===== config.mk =====
export PLATFORM = ihp-sg13g2
export DESIGN_NAME = edf_preempt_ctrl
export DESIGN_NICKNAME = d
export VERILOG_FILES = /design/src/rtl/edf_pkg.sv /design/src/rtl/edf_nest_stack.sv /design/src/rtl/edf_preempt_ctrl.sv
export SDC_FILE = /design/constraint.sdc
export NUM_CORES = 1
export LEC_CHECK = 0
export BUFFER_PORTS_ARGS = -buffer_cell sg13g2_buf_2
export CORE_MARGIN = 20
export CORE_UTILIZATION = 35
export CTS_CLUSTER_DIAMETER = 120
export DETAILED_ROUTE_END_ITERATION = 10
export GPL_TIMING_DRIVEN = 0
export HOLD_SLACK_MARGIN = 0.08
export PLACE_DENSITY = 0.55
export SETUP_SLACK_MARGIN = 0.3
export SYNTH_ARGS = -nofsm -noshare
export SYNTH_HDL_FRONTEND = slang
export SYNTH_HIERARCHICAL = 1
export SYNTH_SLANG_ARGS = --single-unit

===== constraint.sdc =====
create_clock -name clk_i -period 4.8 [get_ports clk_i]
set_input_delay 0.96 -clock clk_i [delete_from_list [all_inputs] [get_ports clk_i]]
set_output_delay 0.96 -clock clk_i [all_outputs]
set_load 0.01 [all_outputs]

===== src/rtl/edf_pkg.sv =====
// Shared types and helpers for the EDF preemption sequencer.
package edf_pkg;

  typedef enum logic [1:0] {
    IDLE = 2'd0,
    REQ  = 2'd1,
    ACK  = 2'd2,
    HOLD = 2'd3
  } state_e;

  // Widest deadline the helpers handle; instances use their own low DlWidth bits.
  localparam int unsigned DlMaxWidth = 64;

  typedef struct packed {
    logic [DlMaxWidth-1:0] dl;
  } entry_t;

  // True when a is strictly earlier than b on a w-bit wrapping timeline.
  // The low w bits of the 64-bit difference equal the w-bit difference, so
  // bit w-1 is the sign of the wrap-safe comparison.
  function automatic logic dl_earlier(input entry_t a, input entry_t b,
                                      input int unsigned w);
    logic [DlMaxWidth-1:0] diff;
    diff = a.dl - b.dl;
    return |(diff & (DlMaxWidth'(1) << (w - 1)));
  endfunction

endpackage


===== src/rtl/edf_nest_stack.sv =====
// LIFO of absolute deadlines for nested (preempted) handlers.
module edf_nest_stack #(
  parameter  int unsigned MaxNest    = 4,
  parameter  int unsigned DlWidth    = 24,
  localparam int unsigned DepthWidth = $clog2(MaxNest + 1)
) (
  input  logic                  clk_i,
  input  logic                  rst_ni,
  input  logic                  push_i,
  input  logic                  pop_i,
  input  logic [DlWidth-1:0]    push_dl_i,
  output logic [DlWidth-1:0]    top_o,
  output logic [DepthWidth-1:0] depth_o,
  output logic                  full_o,
  output logic                  empty_o
);

  logic [DlWidth-1:0]    mem_q [MaxNest];
  logic [DlWidth-1:0]    mem_d [MaxNest];
  logic [DepthWidth-1:0] depth_q, depth_d;
  logic [DepthWidth-1:0] depth_after_pop;
  logic                  do_pop, do_push;

  assign empty_o = (depth_q == '0);
  assign full_o  = (depth_q == DepthWidth'(MaxNest));
  assign depth_o = depth_q;

  // Pop is applied first so a simultaneous push replaces the old top.
  always_comb begin
    do_pop          = pop_i & ~empty_o;
    depth_after_pop = depth_q - DepthWidth'(do_pop);
    do_push         = push_i & (depth_after_pop != DepthWidth'(MaxNest));
    depth_d         = depth_after_pop + DepthWidth'(do_push);
    mem_d           = mem_q;
    for (int unsigned i = 0; i < MaxNest; i++) begin
      if (do_push && (DepthWidth'(i) == depth_after_pop)) mem_d[i] = push_dl_i;
    end
  end

  // Top-of-stack read; zero when empty.
  always_comb begin
    top_o = '0;
    for (int unsigned i = 0; i < MaxNest; i++) begin
      if (DepthWidth'(i + 1) == depth_q) top_o = mem_q[i];
    end
  end

  // Stack storage and depth register.
  always_ff @(posedge clk_i or negedge rst_ni) begin
    if (!rst_ni) begin
      depth_q <= '0;
      for (int unsigned i = 0; i < MaxNest; i++) mem_q[i] <= '0;
    end else begin
      depth_q <= depth_d;
      mem_q   <= mem_d;
    end
  end

endmodule


===== src/rtl/edf_preempt_ctrl.sv =====
// Forwards the EDF controller's winner to the core when it preempts the
// running handler, runs the claim handshake and tracks nesting.
module edf_preempt_ctrl
  import edf_pkg::*;
#(
  parameter  int unsigned NrIrqs     = 4,
  parameter  int unsigned TsWidth    = 24,
  parameter  int unsigned TsClip     = 0,
  parameter  int unsigned MaxNest    = 4,
  localparam int unsigned IdWidth    = $clog2(NrIrqs),
  localparam int unsigned DlWidth    = TsWidth + TsClip,
  localparam int unsigned DepthWidth = $clog2(MaxNest + 1)
) (
  input  logic                  clk_i,
  input  logic                  rst_ni,
  input  logic [63:0]           mtime_i,
  input  logic                  irq_valid_i,
  input  logic [IdWidth-1:0]    irq_id_i,
  input  logic [DlWidth-1:0]    irq_dl_i,
  output logic                  irq_ack_o,
  output logic [IdWidth-1:0]    irq_id_o,
  output logic                  core_irq_o,
  output logic [IdWidth-1:0]    core_irq_id_o,
  output logic [DlWidth-1:0]    core_irq_dl_o,
  input  logic                  core_ack_i,
  input  logic                  core_complete_i,
  output logic [DepthWidth-1:0] depth_o,
  output logic [DlWidth-1:0]    thr_dl_o,
  output logic                  err_o
);

  state_e             state_q, state_d;
  logic [IdWidth-1:0] id_q, id_d;
  logic [DlWidth-1:0] dl_q, dl_d;
  logic               err_q, err_d;

  logic [DlWidth-1:0] cand_abs;
  logic [DlWidth-1:0] thr_dl;
  logic               st_full, st_empty;
  logic               preempt, qualify;
  entry_t             cand_e, thr_e;

  if (DlWidth < 64) begin : g_unused_mtime
    logic unused_mtime;
    assign unused_mtime = ^mtime_i[63:DlWidth];
  end

  edf_nest_stack #(
    .MaxNest (MaxNest),
    .DlWidth (DlWidth)
  ) u_stack (
    .clk_i     (clk_i),
    .rst_ni    (rst_ni),
    .push_i    (state_q == ACK),
    .pop_i     (core_complete_i),
    .push_dl_i (dl_q),
    .top_o     (thr_dl),
    .depth_o   (depth_o),
    .full_o    (st_full),
    .empty_o   (st_empty)
  );

  // Candidate absolute deadline and the preemption qualification.
  always_comb begin
    cand_abs   = irq_dl_i + mtime_i[DlWidth-1:0];
    cand_e     = '0;
    thr_e      = '0;
    cand_e.dl  = DlMaxWidth'(cand_abs);
    thr_e.dl   = DlMaxWidth'(thr_dl);
    preempt    = dl_earlier(cand_e, thr_e, DlWidth);
    qualify    = irq_valid_i & (st_empty | preempt) & ~st_full;
  end

  // Handshake sequencing and request latching.
  always_comb begin
    state_d = state_q;
    id_d    = id_q;
    dl_d    = dl_q;
    err_d   = err_q | (core_complete_i & st_empty);
    case (state_q)
      IDLE: begin
        if (qualify) begin
          id_d    = irq_id_i;
          dl_d    = cand_abs;
          state_d = REQ;
        end
      end
      REQ: begin
        if (core_ack_i) begin
          state_d = ACK;
        end else if (!qualify) begin
          state_d = IDLE;
        end else if (irq_id_i != id_q) begin
          id_d = irq_id_i;
          dl_d = cand_abs;
        end
      end
      ACK:     state_d = HOLD;
      HOLD:    state_d = IDLE;
      default: state_d = IDLE;
    endcase
  end

  // State, latched request and sticky error registers.
  always_ff @(posedge clk_i or negedge rst_ni) begin
    if (!rst_ni) begin
      state_q <= IDLE;
      id_q    <= '0;
      dl_q    <= '0;
      err_q   <= 1'b0;
    end else begin
      state_q <= state_d;
      id_q    <= id_d;
      dl_q    <= dl_d;
      err_q   <= err_d;
    end
  end

  assign core_irq_o    = (state_q == REQ);
  assign core_irq_id_o = core_irq_o ? id_q : '0;
  assign core_irq_dl_o = core_irq_o ? dl_q : '0;
  assign irq_ack_o     = (state_q == ACK);
  assign irq_id_o      = irq_ack_o ? id_q : '0;
  assign thr_dl_o      = thr_dl;
  assign err_o         = err_q;

endmodule


# After elaboration in Yosys (flattened, before gate mapping)
# Cells that the tools add are included.
# Widths: inputs -> output; s select.
[classes]
add_sub_neg = 4
n_mul = 0
div_mod_pow = 0
order_cmp = 0
eq_ne = 18
n_shift = 0
muxes = 21
bitwise = 9
reduce_logical = 10
[ops]
columns = ["cell", "n"]
rows = [
  ["$mux 24", 9],
  ["$pmux 24 s2", 1],
  ["$add 24x24->24", 1],
  ["$sub 24x24->24", 1],
  ["$mux 2", 9],
  ["$eq 2x3->1 const A", 4],
  ["$pmux 2 s4", 1],
  ["$eq 1x3->1 const A", 2],
  ["$logic_not 3->1", 2],
  ["$ne 3x3->1 const B", 2],
  ["$and 1x1->1", 5],
  ["$reduce_and 5->1", 1],
  ["$eq 2x2->1 const B", 2],
  ["$logic_and 1x1->1", 4],
  ["$ne 2x1->1 const B", 2],
  ["$ne 2x2->1 const B", 2],
  ["$pmux 2 s2", 1],
  ["$add 3x1->3", 1],
  ["$eq 3x3->1 const A", 1],
  ["$eq 3x3->1 const B", 1],
  ["$sub 3x1->3", 1],
  ["$eq 2x1->1 const B", 1],
  ["$logic_not 2->1", 1],
  ["$ne 2x2->1", 1],
  ["other kinds (4)", 6],
]
[totals]
regBits = 128
latchBits = 0
mem_bits_rw = 0
rom_bits = 0
input_bits = 95
output_inout_bits = 58
wordCells = 71
mem_count = 0

# Depth between registers and ports, before layout
# Gate-level depths: netlist (run 1).
[logic_depth]
ltp_word = 12
ltp_mapped = 25
ltp_nobuf = 20

# Cells and area by module
# The synthesis (run 1) kept the hierarchy.
[by_module_without_submodules]
columns = ["mod", "instances", "cells_per_inst", "area_each_um2", "seq_area_each_um2"]
rows = [
  ["edf_nest_stack", 1, 358, 8552.1, 4849.9],
  ["edf_preempt_ctrl", 1, 467, 5876.5, 1420.7],
]

# Worst setup path after synthesis (run 1)
# Ideal clock, no wire load.
[synth_path]
path_kind = "input-to-reg"
start = "in irq_dl_i[1]"
end = "reg dl_q[13]"
setup_time_ps = 118
arrival_time_ps = 3791
required_ps = 4682
setup_slack_ps = 891
stages = 21
n_path_buf = 4
cell_sequence = "a22oi_1 o21ai_1 a221oi_1 nor2_2 or4_1 a221oi_1 or2_1 buf_8 a221oi_1 or3_1 buf_4 nand4_1 nand4_1 nor4_2 xnor2_1 nor3_1 a221oi_1 nand3_1 buf_4 buf_8 mux2_1"
[synth_via]
elab_chain_len = 7
elab_cells_between_ends = 13
classes_between = "2 x add/sub; 2 x eq/ne; 5 x mux; 3 x bitwise; 1 x reduce/logical"
[synth_rtl]
columns = ["element", "line", "rtl"]
rows = [
  ["start: declaration", "edf_preempt_ctrl.sv:19", "input logic [DlWidth-1:0] irq_dl_i,"],
  ["$add 24x24->24 *", "edf_preempt_ctrl.sv:65", "cand_abs = irq_dl_i + mtime_i[DlWidth-1:0];"],
  ["$sub 24x24->24", "edf_pkg.sv:24", "diff = a.dl - b.dl;"],
  ["$or 1x1->1", "edf_preempt_ctrl.sv:71", "qualify = irq_valid_i & (st_empty | preempt) & ~st_full;"],
  ["$and 1x1->1 (2 in series)", "edf_preempt_ctrl.sv:71", ""],
  ["$ne 2x1->1 (no source line) or $ne 2x2->1 (tied branches)", "n/a", ""],
  ["$reduce_and 5->1 (no source line)", "n/a", ""],
  ["end signal: assignment", "edf_preempt_ctrl.sv:114", "dl_q <= dl_d;"],
  ["end: declaration", "edf_preempt_ctrl.sv:34", "logic [DlWidth-1:0] dl_q, dl_d;"],
]
# Mark *: on every way between the ends. The rest lies on a longest branch, timed or not. The select of a mux whose other input is x is not followed.
# A chain may end at the register's enable or synchronous reset.

# Worst setup path after layout (run 1)
[layout_path]
start = "in mtime_i[0]"
end = "reg dl_q[23]"
[layout_via]
elab_chain_len = 7
elab_cells_between_ends = 13
classes_between = "2 x add/sub; 2 x eq/ne; 5 x mux; 3 x bitwise; 1 x reduce/logical"
[layout_rtl]
columns = ["element", "line", "rtl"]
rows = [
  ["start: declaration", "edf_preempt_ctrl.sv:16", "input logic [63:0] mtime_i,"],
  ["$add 24x24->24 *", "edf_preempt_ctrl.sv:65", ""],
  ["$sub 24x24->24", "edf_pkg.sv:24", ""],
  ["$or 1x1->1", "edf_preempt_ctrl.sv:71", ""],
  ["$and 1x1->1 (2 in series)", "edf_preempt_ctrl.sv:71", ""],
  ["$ne 2x1->1 (no source line) or $ne 2x2->1 (tied branches)", "n/a", ""],
  ["$reduce_and 5->1 (no source line)", "n/a", ""],
]
# Marks and branches as above.

==> results.cfg, run 1 <==
[drt]
dr.pass1.iters = 4
num_vias = 6638
ant_nets = 0
drtIter0Drc = 313
drc = 0
avgRoutedWirePerCell_um = 32.3
vias_per_cell = 6.28
finalWirelength_mm = 34.1

[critical_path]
path_max_fanout = 8
r2r_slack_ns = 0.61
reg2reg_from = u_stack/depth_o[0]$_DFF_PN0_
end_kind = register
rr_endpoint = dl_q[23]$_DFFE_PN0P_
worst_ep_arrival_time_ns = 4.53
r2r_cells = 31
crit_type = in -> reg
cp-start-kind = primary input
crit_required_ns = 5.04

[pwr]
ir_drop_uv = 6160
p_int_mw = 4.05
power.density_mw_per_mm2 = 318
clock_power_share = 0.248
seqPwrFrac = 0.424
p_leak_nw = 1560
p_sw_mw = 1.54
power_mw = 5.59
comb_power_share = 0.328
switching_share = 0.275

[yosys]
synth-seq-cells = 128
synth_area_mm2 = 0.0144
synth-compound-area-share = 0.106
synth-xor-area-share = 0.0463
synthCells = 825
yosys.area.top_type = dfrbpq_1
synth_area_leaders = dfrbpq_1 (43%), mux2_1 (18%), o21ai_1 (3.4%)
synthDistinctLibCells = 34
synth_comb_area_leader = multiplexers
yosysSeqAreaShare = 0.435
syn_area_per_cell_um2 = 17.5
ys_warn_count = 4
synth_mux_area_frac = 0.182
yosys.area.top_type_share = 0.435
yosys.area_share.simple = 0.168
synth_nets = 920
synthFlopType = dfrbpq_1

[global_route]
gr-usage-metal2 = 0.176
groute.usage.overall = 0.0763
use_metal3 = 0.133
grt.overflow.total = 0
antenna_found_initial = 0
grtUsagemetal4 = 0
grt_start_max_net_pins = 17
grt_most_used_layer = Metal2
first_global_vias = 7130
grt_pass1_wl_mm = 50.7

[final_layout]
n_antenna_cell = 0
fin_cells = 1057
syn_to_final_growth_pct = 22.0
layout-drive-gt1-share = 0.192
fillCellCount = 2460
layout.nets = 1154

[floorplanning]
core_mm2 = 0.0406
io_pins = 153
rows = 53
die_height_um = 243
tap_cells = 0
initial_core_util = 0.356
dieWidth_um = 243
die-area_mm2 = 0.0591

[placed_design]
dp.cells = 983
place.gp.congestion = 0.514
portBuffers = 100
pre_cts_slack_ns = -0.705
dpl.hpwl_mm = 25.9

[clocking]
postCtsHoldBufs = 0
numCtsBuffers = 49
root_buffer = buf_8
clkSinkCount = 128
clkTransAtPathRegs_ns = 0.03
cts_tree = built
htree_levels = 5
insertion_delay_ns = 0.37
clk_path_buf_depth = 3

[hold_path]
min-delay-start = err_o$_DFF_PN0_
min_path_type = reg -> reg
holdPathEnd = err_o$_DFF_PN0_
hold_depth = 1

[sta]
slew_viol_final = 0
worst_pin_slew_ns = 0.399
max_slew_margin = 0.841
fin_crit_ns = 4.29
fin_setup_tns_ns = 0
fin_worst_skew_ns = 0.00642
setup_viol = 0
max_freq_mhz = 233
rsz0062_at_grt = no
fin_crit_sh = 0.894
report.final.hold_viol_count = 0
drv_fanout = 1
setup_ws_ns = 0.510

[run]
maxCapViolCount = 0

[status]
status = finished with violations
violations = max-fanout violations
==> critical path: stages <==
cell	delay, ns
buf_2	0.09
a22oi_1	0.11
o21ai_1	0.18
buf_2	0.13
a221oi_1	0.13
buf_2	0.14
nor2_2	0.07
or4_1	0.27
a221oi_1	0.20
or2_1	0.13
buf_8	0.08
a221oi_1	0.07
or3_1	0.23
buf_8	0.11
buf_8	0.08
nand4_1	0.05
nand4_1	0.15
nor4_2	0.22
xnor2_1	0.21
nor3_2	0.06
a221oi_1	0.19
buf_2	0.14
nand3_1	0.11
buf_8	0.12
buf_8	0.08
buf_8	0.09
mux2_1	0.14
==> layout make-up <==
type	instances	area, um2	area share
Buffer	54	751	0.0427
Clock buffer	49	1500	0.0854
Inverter	33	180	0.0102
Multi-Input combinational cell	610	7290	0.414
Sequential cell	128	6270	0.356
Timing Repair Buffer	183	1610	0.0912
==> synth_stat cells, drive strengths merged (12+ instances only) <==
cell,number
nor3,22
a221oi,12
or2,12
xor2,16
and2,40
a22oi,35
nor4,16
o21ai,54
nor2b,17
xnor2,30
nand4,14
a21oi,38
buf,54
dfrbpq,128
nand2b,17
nor2,39
nand3,13
nand2,63
mux2,145
inv,33
==> power groups by stage <==
stage          clock (mW)  combinational (mW)  sequential, mW
6_report             1.39                1.83            2.37
5_1_grt              1.44                2.01            2.41
4_1_cts              1.39                1.78            2.37
3_5_place_dp            0                1.76            2.38
3_3_place_gp            0                1.69            2.38
2_1_floorplan           0                1.18            2.29
==> worst max-delay path by stage <==
stage	startpoint	end	slack, ns
global placement	mtime_i[0]	dl_q[20]$_DFFE_PN0P_	-0.27
floorplan	irq_dl_i[1]	dl_q[13]$_DFFE_PN0P_	0.89
global route	u_stack/depth_o[0]$_DFF_PN0_	dl_q[0]$_DFFE_PN0P_	0.30
CTS	mtime_i[0]	dl_q[17]$_DFFE_PN0P_	0.31
finish	mtime_i[0]	dl_q[23]$_DFFE_PN0P_	0.51
detailed placement	mtime_i[0]	dl_q[17]$_DFFE_PN0P_	-0.70
==> layout by cell type, fill, tap and decap left out, types with 19 or more instances in the layout <==
cell type	synthesis	final
and2_1	40	40
mux2_1	145	145
buf_8	13	50
a22oi_1	35	35
nor3_1	22	21
nand2_1	63	63
a21oi_1	38	37
nor2_1	37	37
buf_2	8	119
xnor2_1	30	30
buf_16	2	19
inv_1	33	33
dfrbpq_1	128	128
buf_1	26	94
o21ai_1	54	54
==> kinds of logic (layout without fill, tap and decap cells) <==
logic type      count (synthesis)  count (layout)
flops                         128             128
compound gates                150             150
buf+inv                        87             319
mux                           145             145
xor+xnor                       46              46
simple gates                  269             269
==> layer usage <==
layer,vias up,routed length (um)
Metal5,-,0
Metal4,0,245
Metal3,64,16500
Metal2,3075,17400
Metal1,3499,-
==> repair_timing <==
| action | CTS | global route |
|---|---|---|
| setup buffers | 9 | 16 |
| cloned | 0 | 0 |
| gates resized for setup | 4 | 20 |
| endpoints found under the setup margin | 27 | 27 |
| pin swaps | 7 | 15 |
==> registers in the layout, indices dropped and copies added, names as in the netlist <==
name	count
err_o	1
id_q	2
dl_q	24
u_stack/mem_q	96
u_stack/depth_o	3
state_q	2
==> per-stage QoR <==
stage               hold WS [ns]  area (um2)  utilization
floorplan                  0.291       14400            -
global placement           0.274       15300        0.378
detailed placement         0.277       15800        0.388
CTS                        0.284       17300        0.427
global route               0.304       17600        0.434
finish                     0.282       17600        0.434
Power figures use the tool's default switching activity.
==> inputs of run 2 (changes only) <==
Settings changed: CTS_BUF_LIST set to sg13g2_buf_8.
==> results.cfg, run 2 (same netlist as run 1, synthesis figures left out) <==
[clocking]
htree_levels = 5
postCtsHoldBufs = 0
insertion_delay_ns = 0.30
cts_tree = built
numCtsBuffers = 49
clkTransAtPathRegs_ns = 0.03
clkSinkCount = 128
root_buffer = buf_8
clk_path_buf_depth = 3

[drt]
dr.pass1.iters = 4
finalWirelength_mm = 34.1
ant_nets = 0
drtIter0Drc = 356
num_vias = 6692
avgRoutedWirePerCell_um = 32.2
drc = 0
vias_per_cell = 6.33

[pwr]
p_leak_nw = 1570
power.density_mw_per_mm2 = 308
comb_power_share = 0.344
power_mw = 5.31
ir_drop_uv = 2930
p_sw_mw = 1.50
seqPwrFrac = 0.446
p_int_mw = 3.81
clock_power_share = 0.209
switching_share = 0.282

[sta]
max_slew_margin = 0.835
max_freq_mhz = 234
slew_viol_final = 0
fin_crit_sh = 0.890
setup_viol = 0
fin_crit_ns = 4.27
report.final.hold_viol_count = 0
fin_worst_skew_ns = 0.00662
worst_pin_slew_ns = 0.413
drv_fanout = 1
rsz0062_at_grt = no

[critical_path]
reg2reg_from = u_stack/depth_o[0]$_DFF_PN0_
worst_ep_arrival_time_ns = 4.45
crit_family = simple AND/OR/NAND/NOR gates
path_max_fanout = 8
crit_start = irq_dl_i[1]
crit_required_ns = 4.98
crit_type = in -> reg
cp.buffers_inverters = 10
end_kind = register
cp-start-kind = primary input
slowest_stage = or4_1
critPathMostFrequentCell = buf_8
cp_slowest_stage_delay_ns = 0.23

[final_layout]
fillCellCount = 2489
layout-drive-gt1-share = 0.191
final_cell_mix = mux2_1 (145), dfrbpq_1 (128), buf_2 (118)
layout_commonest_cell = mux2_1
n_antenna_cell = 0
top_register = u_stack/mem_q
syn_to_final_growth_pct = 19.6
largest_reg_flops = 96
layout.nets = 1154
fin_cells = 1057

[global_route]
groute.usage.overall = 0.0764
antenna_found_initial = 0
grt_start_max_net_pins = 17
first_global_vias = 7128
grt.overflow.total = 0
grt_pass1_wl_mm = 50.8

[floorplanning]
dieWidth_um = 243
core_mm2 = 0.0406
initial_core_util = 0.356
rows = 53
die-area_mm2 = 0.0591
tap_cells = 0
die_height_um = 243
io_pins = 153

[run]
maxCapViolCount = 0

[status]
violations = max-fanout violations
status = finished with violations

[placed_design]
dpl.hpwl_mm = 25.9
place.gp.congestion = 0.514
portBuffers = 100
dp.cells = 983

[hold_path]
min_path_type = reg -> reg
min-delay-start = err_o$_DFF_PN0_
-- run 2: power by group through the flow --
| stage | sequential (mW) | clock (mW) | combinational [mW] |
|---|---|---|---|
| 2_1_floorplan | 2.29 | 0 | 1.18 |
| 3_5_place_dp | 2.38 | 0 | 1.76 |
| 5_1_grt | 2.41 | 1.16 | 2.01 |
| 4_1_cts | 2.37 | 1.11 | 1.78 |
| 3_3_place_gp | 2.38 | 0 | 1.69 |
| 6_report | 2.37 | 1.11 | 1.83 |
-- run 2: what timing repair did --
action / CTS / global route
setup endpoints to repair: 27 / 26
gates resized for setup: 6 / 18
gates cloned: 0 / 0
setup buffers: 10 / 15
pin swaps: 8 / 16
-- run 2: final timing paths --
path | to | slack (ns) | cells past startpoint
max | dl_q[23]$_DFFE_PN0P_ | 0.53 | 27
min | err_o$_DFF_PN0_ | 0.28 | 1
max reg2reg | dl_q[23]$_DFFE_PN0P_ | 0.64 | 31
min reg2reg | err_o$_DFF_PN0_ | 0.28 | 1
max in group asynchronous | id_q[1]$_DFFE_PN0P_ | 2.93 | 5
min in group asynchronous | u_stack/mem_q[45]$_DFFE_PN0P_ | 1.22 | 3
-- run 2: area by class of cell --
class                   instances  area [um2]  share of cell area
clock buffers                  49        1160              0.0670
multi-input cells             610        7280               0.422
repair buffers                183        1610              0.0934
inverters                      33         180              0.0104
flip-flops and latches        128        6270               0.363
plain buffers                  54         751              0.0435
-- run 2: routing by layer --
layer | wire length [um] | up-vias | share of wire | track usage
Metal5 | 17 | - | 0.00050 | 0
Metal4 | 244 | 2 | 0.0072 | 0
Metal3 | 16500 | 69 | 0.48 | 0.133
Metal2 | 17300 | 3119 | 0.51 | 0.176
Metal1 | - | 3502 | - | -
-- run 2: per-stage QoR --
stage / util / setup WS [ns] / area (um2) / setup TNS, ns / hold slack, ns
6_report: 0.425 / 0.529 / 17300 / 0 / 0.282
2_1_floorplan: - / 0.891 / 14400 / 0 / 0.291
5_1_grt: 0.425 / 0.318 / 17300 / 0 / 0.304
3_3_place_gp: 0.378 / -0.272 / 15300 / -5.87 / 0.274
3_5_place_dp: 0.388 / -0.705 / 15800 / -14.52 / 0.277
4_1_cts: 0.419 / 0.308 / 17000 / 0 / 0.284
-- run 2: worst register-to-register path, delay by kind of cell, from the launching register on --
| kind | cells | stage delay [ns] |
|---|---|---|
| AO/OA/AOI/OAI | 7 | 0.79 |
| buffers and inverters | 13 | 1.68 |
| flip-flops | 1 | 0.20 |
| multiplexers | 1 | 0.14 |
| AND/OR/NAND/NOR | 10 | 1.21 |
